`config.mk`:
```
export PLATFORM = asap7
export DESIGN_NAME = micro_sequencer_flat
export DESIGN_NICKNAME = d
export VERILOG_FILES = /design/src/rtl/micro_sequencer_pkg.sv /design/src/rtl/micro_sequencer_if.sv /design/src/rtl/micro_sequencer_next_addr_logic.sv /design/src/rtl/micro_sequencer.sv /design/src/flat_wrapper.sv
export SDC_FILE = /design/constraint.sdc
export NUM_CORES = 1
export LEC_CHECK = 0
export BUFFER_PORTS_ARGS = -buffer_cell BUFx2_ASAP7_75t_R
export CELL_PAD_IN_SITES_DETAIL_PLACEMENT = 1
export CELL_PAD_IN_SITES_GLOBAL_PLACEMENT = 1
export CORE_MARGIN = 1
export CORE_UTILIZATION = 37
export CORNER = TC
export CTS_CLUSTER_SIZE = 24
export DETAILED_ROUTE_END_ITERATION = 8
export MAX_ROUTING_LAYER = M5
export PLACE_DENSITY = 0.85
export SLEW_MARGIN = 25
export SYNTH_ARGS = -nofsm -noshare
export SYNTH_HDL_FRONTEND = slang
export SYNTH_SLANG_ARGS = --single-unit
```
`constraint.sdc`:
```
# times in ps, capacitances in fF
create_clock -name clk -period 290 [get_ports clk]
set_input_delay 14.5 -clock clk [delete_from_list [all_inputs] [get_ports clk]]
set_output_delay 14.5 -clock clk [all_outputs]
set_load 2 [all_outputs]
```
`src/rtl/micro_sequencer_pkg.sv`:
```
// Shared widths and state encoding for the MIC-1 microprogram sequencer.
package micro_sequencer_pkg;

    localparam int MBR_BITS = 8;
    localparam int MPC_BITS = MBR_BITS + 1;
    localparam int CNT_BITS = 32;

    // PAUSE is only reachable when SEQ_SINGLE_STEP_EN is defined.
    typedef enum logic [2:0] {
        INIT     = 3'd0,
        RUN      = 3'd1,
        WAIT_MEM = 3'd2,
        HALT     = 3'd3,
        PAUSE    = 3'd4
    } seq_state_t;

endpackage

```
`src/rtl/micro_sequencer_if.sv`:
```
// Bundle between control store / datapath (master) and the sequencer (slave).
// Optional single-step inputs exist only with SEQ_SINGLE_STEP_EN defined.
interface micro_sequencer_if;
    import micro_sequencer_pkg::*;

    logic [MPC_BITS-1:0] next_addr;
    logic                jmpc;
    logic                jamn;
    logic                jamz;
    logic                n;
    logic                z;
    logic [MBR_BITS-1:0] mbr;
    logic                mem_req;
    logic                mem_ack;
    logic                halt_req;
    logic [MPC_BITS-1:0] mpc;
    logic                exec_en;
    logic                n_flag;
    logic                z_flag;
    logic                halted;
    logic [CNT_BITS-1:0] ucycles;
`ifdef SEQ_SINGLE_STEP_EN
    logic                step_mode;
    logic                step;

    modport master (
        output next_addr, jmpc, jamn, jamz, n, z, mbr, mem_req, mem_ack, halt_req,
        output step_mode, step,
        input  mpc, exec_en, n_flag, z_flag, halted, ucycles
    );
    modport slave (
        input  next_addr, jmpc, jamn, jamz, n, z, mbr, mem_req, mem_ack, halt_req,
        input  step_mode, step,
        output mpc, exec_en, n_flag, z_flag, halted, ucycles
    );
`else
    modport master (
        output next_addr, jmpc, jamn, jamz, n, z, mbr, mem_req, mem_ack, halt_req,
        input  mpc, exec_en, n_flag, z_flag, halted, ucycles
    );
    modport slave (
        input  next_addr, jmpc, jamn, jamz, n, z, mbr, mem_req, mem_ack, halt_req,
        output mpc, exec_en, n_flag, z_flag, halted, ucycles
    );
`endif

endinterface

```
`src/rtl/micro_sequencer_next_addr_logic.sv`:
```
// Combinational next-MPC computation: JAMN/JAMZ force the top bit,
// JMPC ORs MBR into the low byte of NEXT_ADDRESS.
module next_addr_logic
    import micro_sequencer_pkg::*;
(
    input  logic [MPC_BITS-1:0] next_addr_i,
    input  logic                jmpc_i,
    input  logic                jamn_i,
    input  logic                jamz_i,
    input  logic                n_i,
    input  logic                z_i,
    input  logic [MBR_BITS-1:0] mbr_i,
    output logic [MPC_BITS-1:0] next_mpc_o
);

    // Merge branch conditions and the MBR dispatch into NEXT_ADDRESS.
    always_comb begin
        next_mpc_o = next_addr_i;
        next_mpc_o[MPC_BITS-1] = next_addr_i[MPC_BITS-1] | (jamn_i & n_i) | (jamz_i & z_i);
        if (jmpc_i) begin
            next_mpc_o[MBR_BITS-1:0] = next_addr_i[MBR_BITS-1:0] | mbr_i;
        end
    end

endmodule

```
`src/rtl/micro_sequencer.sv`:
```
// MIC-1 microprogram sequencer top: state machine, MPC, latched ALU flags,
// executed-microinstruction counter and pending-halt bit.
// Optional feature macro: SEQ_SINGLE_STEP_EN (adds step_mode/step and PAUSE).
module micro_sequencer
    import micro_sequencer_pkg::*;
(
    input  logic              clk,
    input  logic              reset_n,
    micro_sequencer_if.slave  bus
);

    seq_state_t          state_q, state_d;
    logic [MPC_BITS-1:0] mpc_q, mpc_d;
    logic                n_flag_q, n_flag_d;
    logic                z_flag_q, z_flag_d;
    logic [CNT_BITS-1:0] ucycles_q, ucycles_d;
    logic                halt_pend_q, halt_pend_d;
    logic [MPC_BITS-1:0] next_mpc;

    next_addr_logic u_next_addr (
        .next_addr_i (bus.next_addr),
        .jmpc_i      (bus.jmpc),
        .jamn_i      (bus.jamn),
        .jamz_i      (bus.jamz),
        .n_i         (bus.n),
        .z_i         (bus.z),
        .mbr_i       (bus.mbr),
        .next_mpc_o  (next_mpc)
    );

    // Next-state and register updates; everything holds unless RUN commits.
    always_comb begin
        state_d     = state_q;
        mpc_d       = mpc_q;
        n_flag_d    = n_flag_q;
        z_flag_d    = z_flag_q;
        ucycles_d   = ucycles_q;
        halt_pend_d = halt_pend_q;
        case (state_q)
            INIT: begin
                state_d = RUN;
            end
            RUN: begin
                mpc_d     = next_mpc;
                n_flag_d  = bus.n;
                z_flag_d  = bus.z;
                ucycles_d = ucycles_q + CNT_BITS'(1);
                if (bus.mem_req && !bus.mem_ack) begin
                    // Remember the halt so it takes effect once memory completes.
                    state_d     = WAIT_MEM;
                    halt_pend_d = bus.halt_req;
                end else if (bus.halt_req) begin
                    state_d = HALT;
                end else begin
                    state_d = RUN;
`ifdef SEQ_SINGLE_STEP_EN
                    if (bus.step_mode) begin
                        state_d = PAUSE;
                    end
`endif
                end
            end
            WAIT_MEM: begin
                if (bus.mem_ack) begin
                    state_d     = halt_pend_q ? HALT : RUN;
                    halt_pend_d = 1'b0;
                end
            end
            HALT: begin
                state_d = HALT;
            end
`ifdef SEQ_SINGLE_STEP_EN
            PAUSE: begin
                if (bus.step) begin
                    state_d = RUN;
                end
            end
`endif
            default: begin
                state_d = INIT;
            end
        endcase
    end

    // State and datapath-control registers with synchronous active-low reset.
    always_ff @(posedge clk) begin
        if (!reset_n) begin
            state_q     <= INIT;
            mpc_q       <= '0;
            n_flag_q    <= 1'b0;
            z_flag_q    <= 1'b0;
            ucycles_q   <= '0;
            halt_pend_q <= 1'b0;
        end else begin
            state_q     <= state_d;
            mpc_q       <= mpc_d;
            n_flag_q    <= n_flag_d;
            z_flag_q    <= z_flag_d;
            ucycles_q   <= ucycles_d;
            halt_pend_q <= halt_pend_d;
        end
    end

    assign bus.mpc     = mpc_q;
    assign bus.exec_en = (state_q == RUN);
    assign bus.n_flag  = n_flag_q;
    assign bus.z_flag  = z_flag_q;
    assign bus.halted  = (state_q == HALT);
    assign bus.ucycles = ucycles_q;

endmodule

```
`src/flat_wrapper.sv`:
```
// flat-port wrapper written by rule: the top's interface ports become plain ports
module micro_sequencer_flat import micro_sequencer_pkg::*;
  (clk, reset_n, bus_next_addr, bus_jmpc, bus_jamn, bus_jamz, bus_n, bus_z, bus_mbr, bus_mem_req, bus_mem_ack, bus_halt_req, bus_mpc, bus_exec_en, bus_n_flag, bus_z_flag, bus_halted, bus_ucycles);
  micro_sequencer_if bus_i ();
  input  logic clk;
  input  logic reset_n;
  input wire logic [$bits(bus_i.next_addr)-1:0] bus_next_addr;
  input wire logic [$bits(bus_i.jmpc)-1:0] bus_jmpc;
  input wire logic [$bits(bus_i.jamn)-1:0] bus_jamn;
  input wire logic [$bits(bus_i.jamz)-1:0] bus_jamz;
  input wire logic [$bits(bus_i.n)-1:0] bus_n;
  input wire logic [$bits(bus_i.z)-1:0] bus_z;
  input wire logic [$bits(bus_i.mbr)-1:0] bus_mbr;
  input wire logic [$bits(bus_i.mem_req)-1:0] bus_mem_req;
  input wire logic [$bits(bus_i.mem_ack)-1:0] bus_mem_ack;
  input wire logic [$bits(bus_i.halt_req)-1:0] bus_halt_req;
  output wire logic [$bits(bus_i.mpc)-1:0] bus_mpc;
  output wire logic [$bits(bus_i.exec_en)-1:0] bus_exec_en;
  output wire logic [$bits(bus_i.n_flag)-1:0] bus_n_flag;
  output wire logic [$bits(bus_i.z_flag)-1:0] bus_z_flag;
  output wire logic [$bits(bus_i.halted)-1:0] bus_halted;
  output wire logic [$bits(bus_i.ucycles)-1:0] bus_ucycles;
  assign bus_i.next_addr = bus_next_addr;
  assign bus_i.jmpc = bus_jmpc;
  assign bus_i.jamn = bus_jamn;
  assign bus_i.jamz = bus_jamz;
  assign bus_i.n = bus_n;
  assign bus_i.z = bus_z;
  assign bus_i.mbr = bus_mbr;
  assign bus_i.mem_req = bus_mem_req;
  assign bus_i.mem_ack = bus_mem_ack;
  assign bus_i.halt_req = bus_halt_req;
  assign bus_mpc = bus_i.mpc;
  assign bus_exec_en = bus_i.exec_en;
  assign bus_n_flag = bus_i.n_flag;
  assign bus_z_flag = bus_i.z_flag;
  assign bus_halted = bus_i.halted;
  assign bus_ucycles = bus_i.ucycles;
  micro_sequencer u_core (.clk(clk), .reset_n(reset_n), .bus(bus_i));
endmodule
```
==> results of run 1 <==
-- state kept, by name (all words and copies together), names as in the netlist --
| name | count |
|---|---|
| u_core.bus.ucycles | 32 |
| u_core.bus.mpc | 9 |
| u_core.state_q | 2 |
| u_core.bus.n_flag | 1 |
| u_core.bus.z_flag | 1 |
| u_core.halt_pend_q | 1 |
-- path summary, 6_finish.rpt --
kind         cells past startpoint  slack, ps                    from                     end
max reg2reg                      5          7  u_core.bus.ucycles[12]  u_core.bus.ucycles[27]
max                              5          7  u_core.bus.ucycles[12]  u_core.bus.ucycles[27]
min reg2reg                      2         75       u_core.bus.z_flag       u_core.bus.z_flag
min                              3          8                   bus_z       u_core.bus.z_flag
-- per-stage QoR --
stage	total power [mW]	instance area [µm²]	utilization [%]	hold slack, ps	instances
detailed placement	0.2554	43.10	47.72	49.90	435
floorplan	0.2367	34.34	-	25.36	278
global route	0.3483	45.29	50.14	3.785	465
CTS	0.3397	45.21	50.06	3.347	464
global placement	0.2548	43.10	47.72	48.43	435
finish	0.3392	45.29	50.14	7.902	465
-- cells by family (layout without fill, tap and decap cells) --
family	after synthesis	after routing	synth area share (%)
buf+inv	62	179	9.342
simple gates	103	103	28.49
flops	46	46	39.07
xor+xnor	15	15	7.006
compound gates	52	52	16.09
-- metal layers --
| metal | wire (µm) | up-vias | global-route usage [%] |
|---|---|---|---|
| M7 | 0 | - | - |
| M5 | 20 | 0 | 1.714 |
| M1 | - | 1176 | - |
| M6 | 0 | 0 | - |
| M3 | 432 | 136 | 17.13 |
| M4 | 79 | 29 | 4.404 |
| M2 | 313 | 1546 | 14.47 |
-- cell usage after synthesis, drive strengths merged --
| master | instances | area share [%] |
|---|---|---|
| AND2 | 17 | 4.3 |
| OA211 | 4 | 1.4 |
| AOI21 | 2 | 0.68 |
| AO221 | 1 | 0.42 |
| OR5 | 11 | 3.7 |
| OA21 | 24 | 7.1 |
| XNOR2 | 15 | 7.0 |
| AND3 | 14 | 3.6 |
| INV | 49 | 6.3 |
| NAND2 | 3 | 0.76 |
| BUF | 13 | 3.1 |
| OR3 | 25 | 6.4 |
| AO22 | 1 | 0.38 |
| AO31 | 1 | 0.68 |
| DFFHQN | 46 | 39 |
| OR4 | 16 | 4.8 |
| OR2 | 8 | 2.0 |
| NOR2 | 4 | 1.0 |
| AO21 | 12 | 3.1 |
| AND5 | 1 | 0.34 |
| OAI21 | 7 | 2.4 |
| NOR3 | 2 | 0.93 |
| AND4 | 2 | 0.59 |
-- area by class of cell --
cell class	count	area [µm²]	area share (%)
clock buffers	7	0.5103	1.127
clock inverters	1	0.07290	0.1610
inverters	49	2.158	4.765
multi-input cells	170	17.71	39.12
flip-flops and latches	46	13.41	29.62
well taps	70	2.041	4.507
repair buffers	122	9.375	20.70
-- timing repair --
action,CTS,global route
hold endpoints to repair,11,1
hold buffers,21,1
setup buffers,0,0
-- power groups by stage --
stage	Combinational, mW	Sequential, mW	Clock (mW)
2_1_floorplan	0.0314	0.205	0
3_3_place_gp	0.0498	0.205	0
3_5_place_dp	0.0503	0.205	0
4_1_cts	0.0557	0.196	0.0875
5_1_grt	0.0589	0.197	0.0926
6_report	0.0562	0.196	0.0865
-- critical path, stage by stage, from the launching register on --
cell	delay, ps
DFFHQNx1	68
OR5x1	53
OR4x1	40
OR4x1	61
OAI21x1	22
AND3x1	27
==> results.md, run 1 <==
- Status: finished, final reports clean
- CTS tree: done
- Yosys cell types: 27
- Setup-failing EPs final: 0
- Clock Sinks: 46
- Layout Skew: 5.523 ps
- CP endpoint kind: register
- Max transition margin: 49.95%
- Core Footprint: approximately 90 µm²
- DP HPWL: 637.1 µm
- Vias in the first global route: ~3k
- Height of the die: 11.63 µm
- Min cycle time layout: ~280 ps
- Req. time, crit path: around 330 ps
- Pins Over Slew Limit: 0
- Most common cell after layout, fill and taps aside: BUFx2
- CTS resizes: 0
- Commonest cells after routing, fill and taps aside: BUFx2 (100), INVx1 (48), DFFHQNx1 (46)
- Mapped cell area: between 30 and 40 µm²
- Worst vdd ir: 2.023 mV
- GP Congestion: 0.6002
- Final WL: between 800 and 900 µm
- Vias: 2887
- GRT Residual Overflow: 0
- Setup crit start kind: register
- Area Overhead vs Synth: 31.89%
- Fin Setup TNS: 0 ps
- Leak: 45.33 nW
- Logic pwr share: about 17%
- Synth warn: 1
- Sw Pwr: 88.84 µW
- Via-to-Cell Ratio: 6.209
- Largest net degree at the start of global routing: 47
- Worst-skew pair later-pin latency: 56 ps
- First-pass GRT wire length: 1377 µm
- H-Tree Depth: 2
- DRT Pass-1 Iters: 3
- Setup WS pre-CTS: 8.876 ps
- Die span in x: 11.63 µm
- Fillers: 675
- Share of total power in the clock network: 25.5%
- #FFs+latches synth: 46
- Initial DRC Count: 49
- Final period utilization: 97.71%
- I/O pin count: 72
- Int Pwr: between 200 and 300 µW
- Syn Area/Cell: between 0.1 and 0.15 µm²
- Remaining antenna violation count after routing: 0
- Hold Fails Final Rpt: 0
- Hold WC Path Type: input port to register
- Clock Root Buffer: BUFx2
- Nets@finish: 421
- Die area: 135.3 µm²
- Seq pwr share: 57.9%
- Post-Synthesis Cells: 278
- Seq/Total Area, Yosys: between 30% and 40%
- Max-cap violation count: 0
- Rows: 35
- WL/cell: 1.819 µm
- DRC viols: 0
- Worst setup margin: 6.654 ps
- Kind of critical path: register to register
- Critical path peak fanout: 6
- Worst-path clk slew: 41 ps
- Ant. Diodes: 0
- Fmax achieved: 3529 MHz
- Clock Path Buffers: 2
- GR Util All Layers: between 10% and 20%
- Share of layout cells above drive strength 1: 50.89%
- RSZ-0062 raised after global routing: no
- Switching part of the total: between 20% and 30%
- Initial Util: between 30% and 40%
- Syn Nets: between 300 and 400
- Pwr Density: 7489 nW/µm²
- Critical Path AT: between 300 and 400 ps
- PortBufs: between 70 and 80
- CTS Buf Count: 5
- Worst-margin pin slew: 160.1 ps
No activity file was read; power rests on OpenSTA's default activity.
==> run 2: changes to the inputs <==
--- a/config.mk
+++ b/config.mk
@@ -8,6 +8,7 @@
 export BUFFER_PORTS_ARGS = -buffer_cell BUFx2_ASAP7_75t_R
 export CELL_PAD_IN_SITES_DETAIL_PLACEMENT = 1
 export CELL_PAD_IN_SITES_GLOBAL_PLACEMENT = 1
+export CORE_ASPECT_RATIO = 0.8
 export CORE_MARGIN = 1
 export CORE_UTILIZATION = 37
 export CORNER = TC
==> run 2 against run 1 <==
Sequential power about the same. Routed wire length up 2.0%. Via count increased by 1.7%. Cell area fell by 1.9%. Critical path depth is the same. Highest routed layer unchanged.
==> results.md, run 2 (same netlist as run 1, synthesis figures left out) <==
- Die span in x: between 10 and 15 µm
- Max-cap violation count: 0
- WL/cell: 1.931 µm
- Fin Setup TNS: 0 ps
- Most common cell after layout, fill and taps aside: BUFx2
- First-pass GRT wire length: about 1400 µm
- Min cycle time layout: 282.6 ps
- Rows: 31
- H-Tree Depth: 2
- CTS tree: done
- Kind of critical path: register to register
- Max transition margin: between 40% and 50%
- Largest net degree at the start of global routing: 47
- Fillers: 650
- GR Util All Layers: 10.37%
- Worst setup margin: around 7.4 ps
- Status: finished, final reports clean
- DRC viols: 0
- Max FFs per register: 32
- Remaining antenna violation count after routing: 0
- Ant. Diodes: 0
- Req. time, crit path: 343 ps
- Share of layout cells above drive strength 1: 50.13%
- Nets@finish: 412
- Fmax achieved: roughly 3500 MHz
- Setup repair bufs after CTS: 0
- Vias: 2935
- GRT Residual Overflow: 0
- Hold Fails Final Rpt: 0
- DRT Pass-1 Iters: 4
- Initial DRC Count: 36
- Clock Path Buffers: 2
- Worst-margin pin slew: 167.5 ps
- Final period utilization: 97.45%
- Vias in the first global route: 2932
- Via-to-Cell Ratio: 6.566
- R2r startpoint: u_core.bus.ucycles[14]
- Height of the die: 10.62 µm
- Setup-failing EPs final: 0
- Die area: 135.6 µm²
- Worst-case reg-to-reg path depth: 5
- Hold WC Path Type: input port to register
- R2R Setup Slk: 7 ps
- Area Overhead vs Synth: 29.34%
- CP endpoint kind: register
- Pwr Density: 7812 nW/µm²
- Clock Root Buffer: BUFx4
- Critical path peak fanout: 6
- Worst-path clk slew: about 24 ps
- RSZ-0062 raised after global routing: no
- GP Congestion: around 0.59
- Worst hold endpoint: u_core.bus.mpc[8]
- HP Start: bus_next_addr[8]
- I/O pin count: 72
- Critical Path AT: roughly 340 ps
- Initial Util: 38.37%
- CTS Buf Count: 5
- Setup crit start kind: register
- Leak: 44.30 nW
- Core Footprint: ~90 µm²
- PortBufs: 71
- Final WL: between 800 and 900 µm
- Worst-skew pair later-pin latency: 57 ps
- Commonest cells after routing, fill and taps aside: BUFx2 (92), INVx1 (48), DFFHQNx1 (46)
- Pins Over Slew Limit: 0
- Clock Sinks: 46
- Worst vdd ir: between 2 and 3 mV
- Reg2reg end: u_core.bus.ucycles[23]
- DP HPWL: 635 µm
- Setup WS pre-CTS: 3.606 ps
- Worst Hold Depth: 3
- Layout Skew: approximately 3.0 ps
[run 2: report_power, final]
part           switching [mW]  internal (mW)  total, mW
sequential            0.00298          0.195      0.198
combinational          0.0254         0.0290     0.0544
clock                  0.0567         0.0382     0.0949
[run 2: metrics by stage]
step / area, µm² / hold slack, ps / util, % / std cells / power [mW]
after detailed placement: 42.34 / 48.79 / 47.31 / 421 / 0.2543
after global routing: 44.41 / 4.323 / 49.63 / 447 / 0.3564
after CTS: 44.38 / 5.629 / 49.59 / 447 / 0.3476
final: 44.41 / 6.388 / 49.63 / 447 / 0.3470
after global placement: 42.34 / 48.36 / 47.31 / 421 / 0.2535
after floorplan: 34.34 / 25.36 / - / 278 / 0.2367
[run 2: final cells by class]
class                   count  area, µm²  share of cell area, %
clock buffers               7     0.6561                  1.477
inverters                  49      2.158                  4.859
multi-input cells         170      17.74                  39.95
flip-flops and latches     46      13.41                  30.20
well taps                  62      1.808                  4.071
repair buffers            113      8.631                  19.44
[run 2: worst max-delay path by stage]
stage,start,to,slack (ps),cells after the start
floorplan,u_core.bus.ucycles[3],u_core.bus.ucycles[31],1,6
global placement,u_core.bus.ucycles[14],u_core.bus.ucycles[27],8,5
detailed placement,u_core.bus.ucycles[14],u_core.bus.ucycles[27],4,5
CTS,u_core.bus.ucycles[14],u_core.bus.ucycles[23],5,5
global route,u_core.bus.ucycles[14],u_core.bus.ucycles[27],3,5
finish,u_core.bus.ucycles[14],u_core.bus.ucycles[23],7,5
[run 2: what timing repair did]
item                       CTS  global route
hold buffers                19             0
resized for setup            0             2
hold endpoints to repair    11             0
setup endpoints to repair    0             4
[run 2: critical path: stages, from the launching register on]
cell      delay (ps)
DFFHQNx1          67
OR5x1             57
OR4x1             40
OR4x2             59
OA21x2            31
OA21x2            24
[run 2: per-layer routing]
layer | wire (µm) | vias to the layer above | GRT usage [%] | part of all wire (%)
M4 | 51 | 65 | 1.961 | 5.9
M1 | - | 1157 | - | -
M5 | 48 | 0 | 3.347 | 5.6
M7 | 0 | - | - | 0
M6 | 0 | 0 | - | 0
M2 | 350 | 1557 | 17.65 | 41
M3 | 412 | 156 | 15.87 | 48
==> run 3: changes to the inputs <==
--- a/config.mk
+++ b/config.mk
@@ -15,7 +15,7 @@
 export CTS_CLUSTER_SIZE = 24
 export DETAILED_ROUTE_END_ITERATION = 8
 export MAX_ROUTING_LAYER = M5
-export PLACE_DENSITY = 0.85
+export PLACE_DENSITY_LB_ADDON = 0.1
 export SLEW_MARGIN = 25
 export SYNTH_ARGS = -nofsm -noshare
 export SYNTH_HDL_FRONTEND = slang
==> run 3 against run 2 <==
Setup slack improved by 4.2 ps. Cell area increased by 1.4%. First-iteration DRC count rose by 140%. Combinational power increased by 2%. Critical path depth is the same. Routed wire length down 8.1%. Utilization rose by 0.70 points. Total power is 6.1% higher. Critical path type unchanged. Critical endpoint is now u_core.bus.ucycles[27]. Highest routed layer unchanged.
==> results.md, run 3 (same netlist as run 1, synthesis figures left out) <==
- Top sig layer: M5
- H-Tree Depth: 2
- PortBufs: 71
- CTS Buf Count: 5
- Worst-skew pair later-pin latency: 58 ps
- Height of the die: 10.62 µm
- Area Overhead vs Synth: 31.17%
- Via-to-Cell Ratio: roughly 6.3
- WL/cell: 1.751 µm
- Setup WS pre-CTS: about 7.7 ps
- Rows: 31
- CTS tree: done
- Initial Util: 38.37%
- WL M3: 328 µm
- Fmax achieved: 3591 MHz
- Pins Over Slew Limit: 0
- DRT M2 WL: 375 µm
- Max transition margin: 49.88%
- Die span in x: 12.77 µm
- Status: finished, final reports clean
- Final period utilization: 96.02%
- Fin Setup TNS: 0 ps
- Min cycle time layout: 278.5 ps
- Clock Sinks: 46
- Routed M4 length: 42 µm
- Remaining antenna violation count after routing: 0
- Worst vdd ir: 2.507 mV
- Largest stage delay on the critical path: 67 ps
- Largest net degree at the start of global routing: 47
- Commonest cells after routing, fill and taps aside: BUFx2 (91), INVx1 (48), DFFHQNx1 (46)
- CP Cell Sequence: OR5x1, OR4x1, OR4x2, OAI21x1, AND3x1
- DRC viols: 0
- Clock Root Buffer: BUFx4
- First-pass GRT wire length: 1308 µm
- Pwr Density: 8174 nW/µm²
- Final WL: 793 µm
- Worst-margin pin slew: 160.4 ps
- Core Footprint: 89.49 µm²
- RSZ-0062 raised after global routing: no
- I/O pin count: 72
- Final hold slack: about 6.3 ps
- Die area: roughly 140 µm²
- DRT Pass-1 Iters: 3
- Vias in the first global route: 2869
- DP HPWL: 602.3 µm
- Setup crit start kind: register
- Max FFs per register: 32
- GR Util All Layers: 9.607%
- Nets@finish: roughly 420
- Slowest CP cell: DFFHQNx1
- Hold Fails Final Rpt: 0
- Kind of critical path: register to register
- Clock Path Buffers: 2
- Vias: about 2.9k
- Critical path peak fanout: 6
- Setup-failing EPs final: 0
- Worst-path clk slew: 26 ps
- CP endpoint kind: register
- Layout Skew: 3.818 ps
- Req. time, crit path: 335 ps
- GRT Residual Overflow: 0
- GP Congestion: ~0.58
- Most common cell after layout, fill and taps aside: BUFx2
- Worst setup margin: 11.54 ps
- Max-cap violation count: 0
- Share of layout cells above drive strength 1: 50.90%
- Setup repair bufs after CTS: 0
- Initial DRC Count: between 80 and 90
- Hold WC Path Type: input port to register
- Ant. Diodes: 0
- Leak: 45.27 nW
- Critical Path AT: ~320 ps
-- run 3: path summary, 6_finish.rpt --
kind / from / endpoint / slack, ps / cells past startpoint
hold / removal: bus_mem_req / u_core.state_q[0] / 6 / 4
setup reg to reg: u_core.bus.ucycles[11] / u_core.bus.ucycles[27] / 12 / 5
setup / recovery: u_core.bus.ucycles[11] / u_core.bus.ucycles[27] / 12 / 5
hold reg to reg: u_core.bus.n_flag / u_core.bus.n_flag / 77 / 2
-- run 3: layout make-up --
class                           count  area (µm²)
Tap cell                           62       1.808
Timing Repair Buffer              118       9.010
Multi-Input combinational cell    170       17.74
Inverter                           49       2.158
Fill cell                         660       44.45
Sequential cell                    46       13.41
Clock buffer                        8      0.9040
-- run 3: layer usage --
layer / GRT usage (%) / vias to the layer above
M7: - / -
M6: - / 0
M5: 3.037 / 0
M4: 2.283 / 48
M3: 12.81 / 118
M2: 18.15 / 1534
M1: - / 1168
-- run 3: worst max-delay path: cells and delay by family, from the launching register on --
family          cells  cell delay, ps
simple gates        4             180
flops               1              67
compound gates      1              18
-- run 3: where the power goes --
part	total, mW	internal [mW]	leakage (nW)	switching, mW
logic	0.0555	0.0305	34.0	0.0250
registers	0.197	0.195	10.2	0.00226
clock network	0.116	0.0554	1.11	0.0604
total	0.368	0.280	45.3	0.0877
-- run 3: what timing repair did --
item | in CTS | in global routing
hold buffers | 19 | 0
hold endpoints to repair | 11 | 0
setup endpoints to repair | 0 | 2
gates resized for setup | 0 | 2
-- run 3: metrics by stage --
stage / cells / cell area, µm² / power [mW] / util, %
floorplan: 278 / 34.34 / 0.2367 / -
global placement: 426 / 42.72 / 0.2557 / 47.74
detailed placement: 426 / 42.72 / 0.2558 / 47.74
CTS: 453 / 45.01 / 0.3708 / 50.29
global route: 453 / 45.04 / 0.3793 / 50.33
finish: 453 / 45.04 / 0.3681 / 50.33
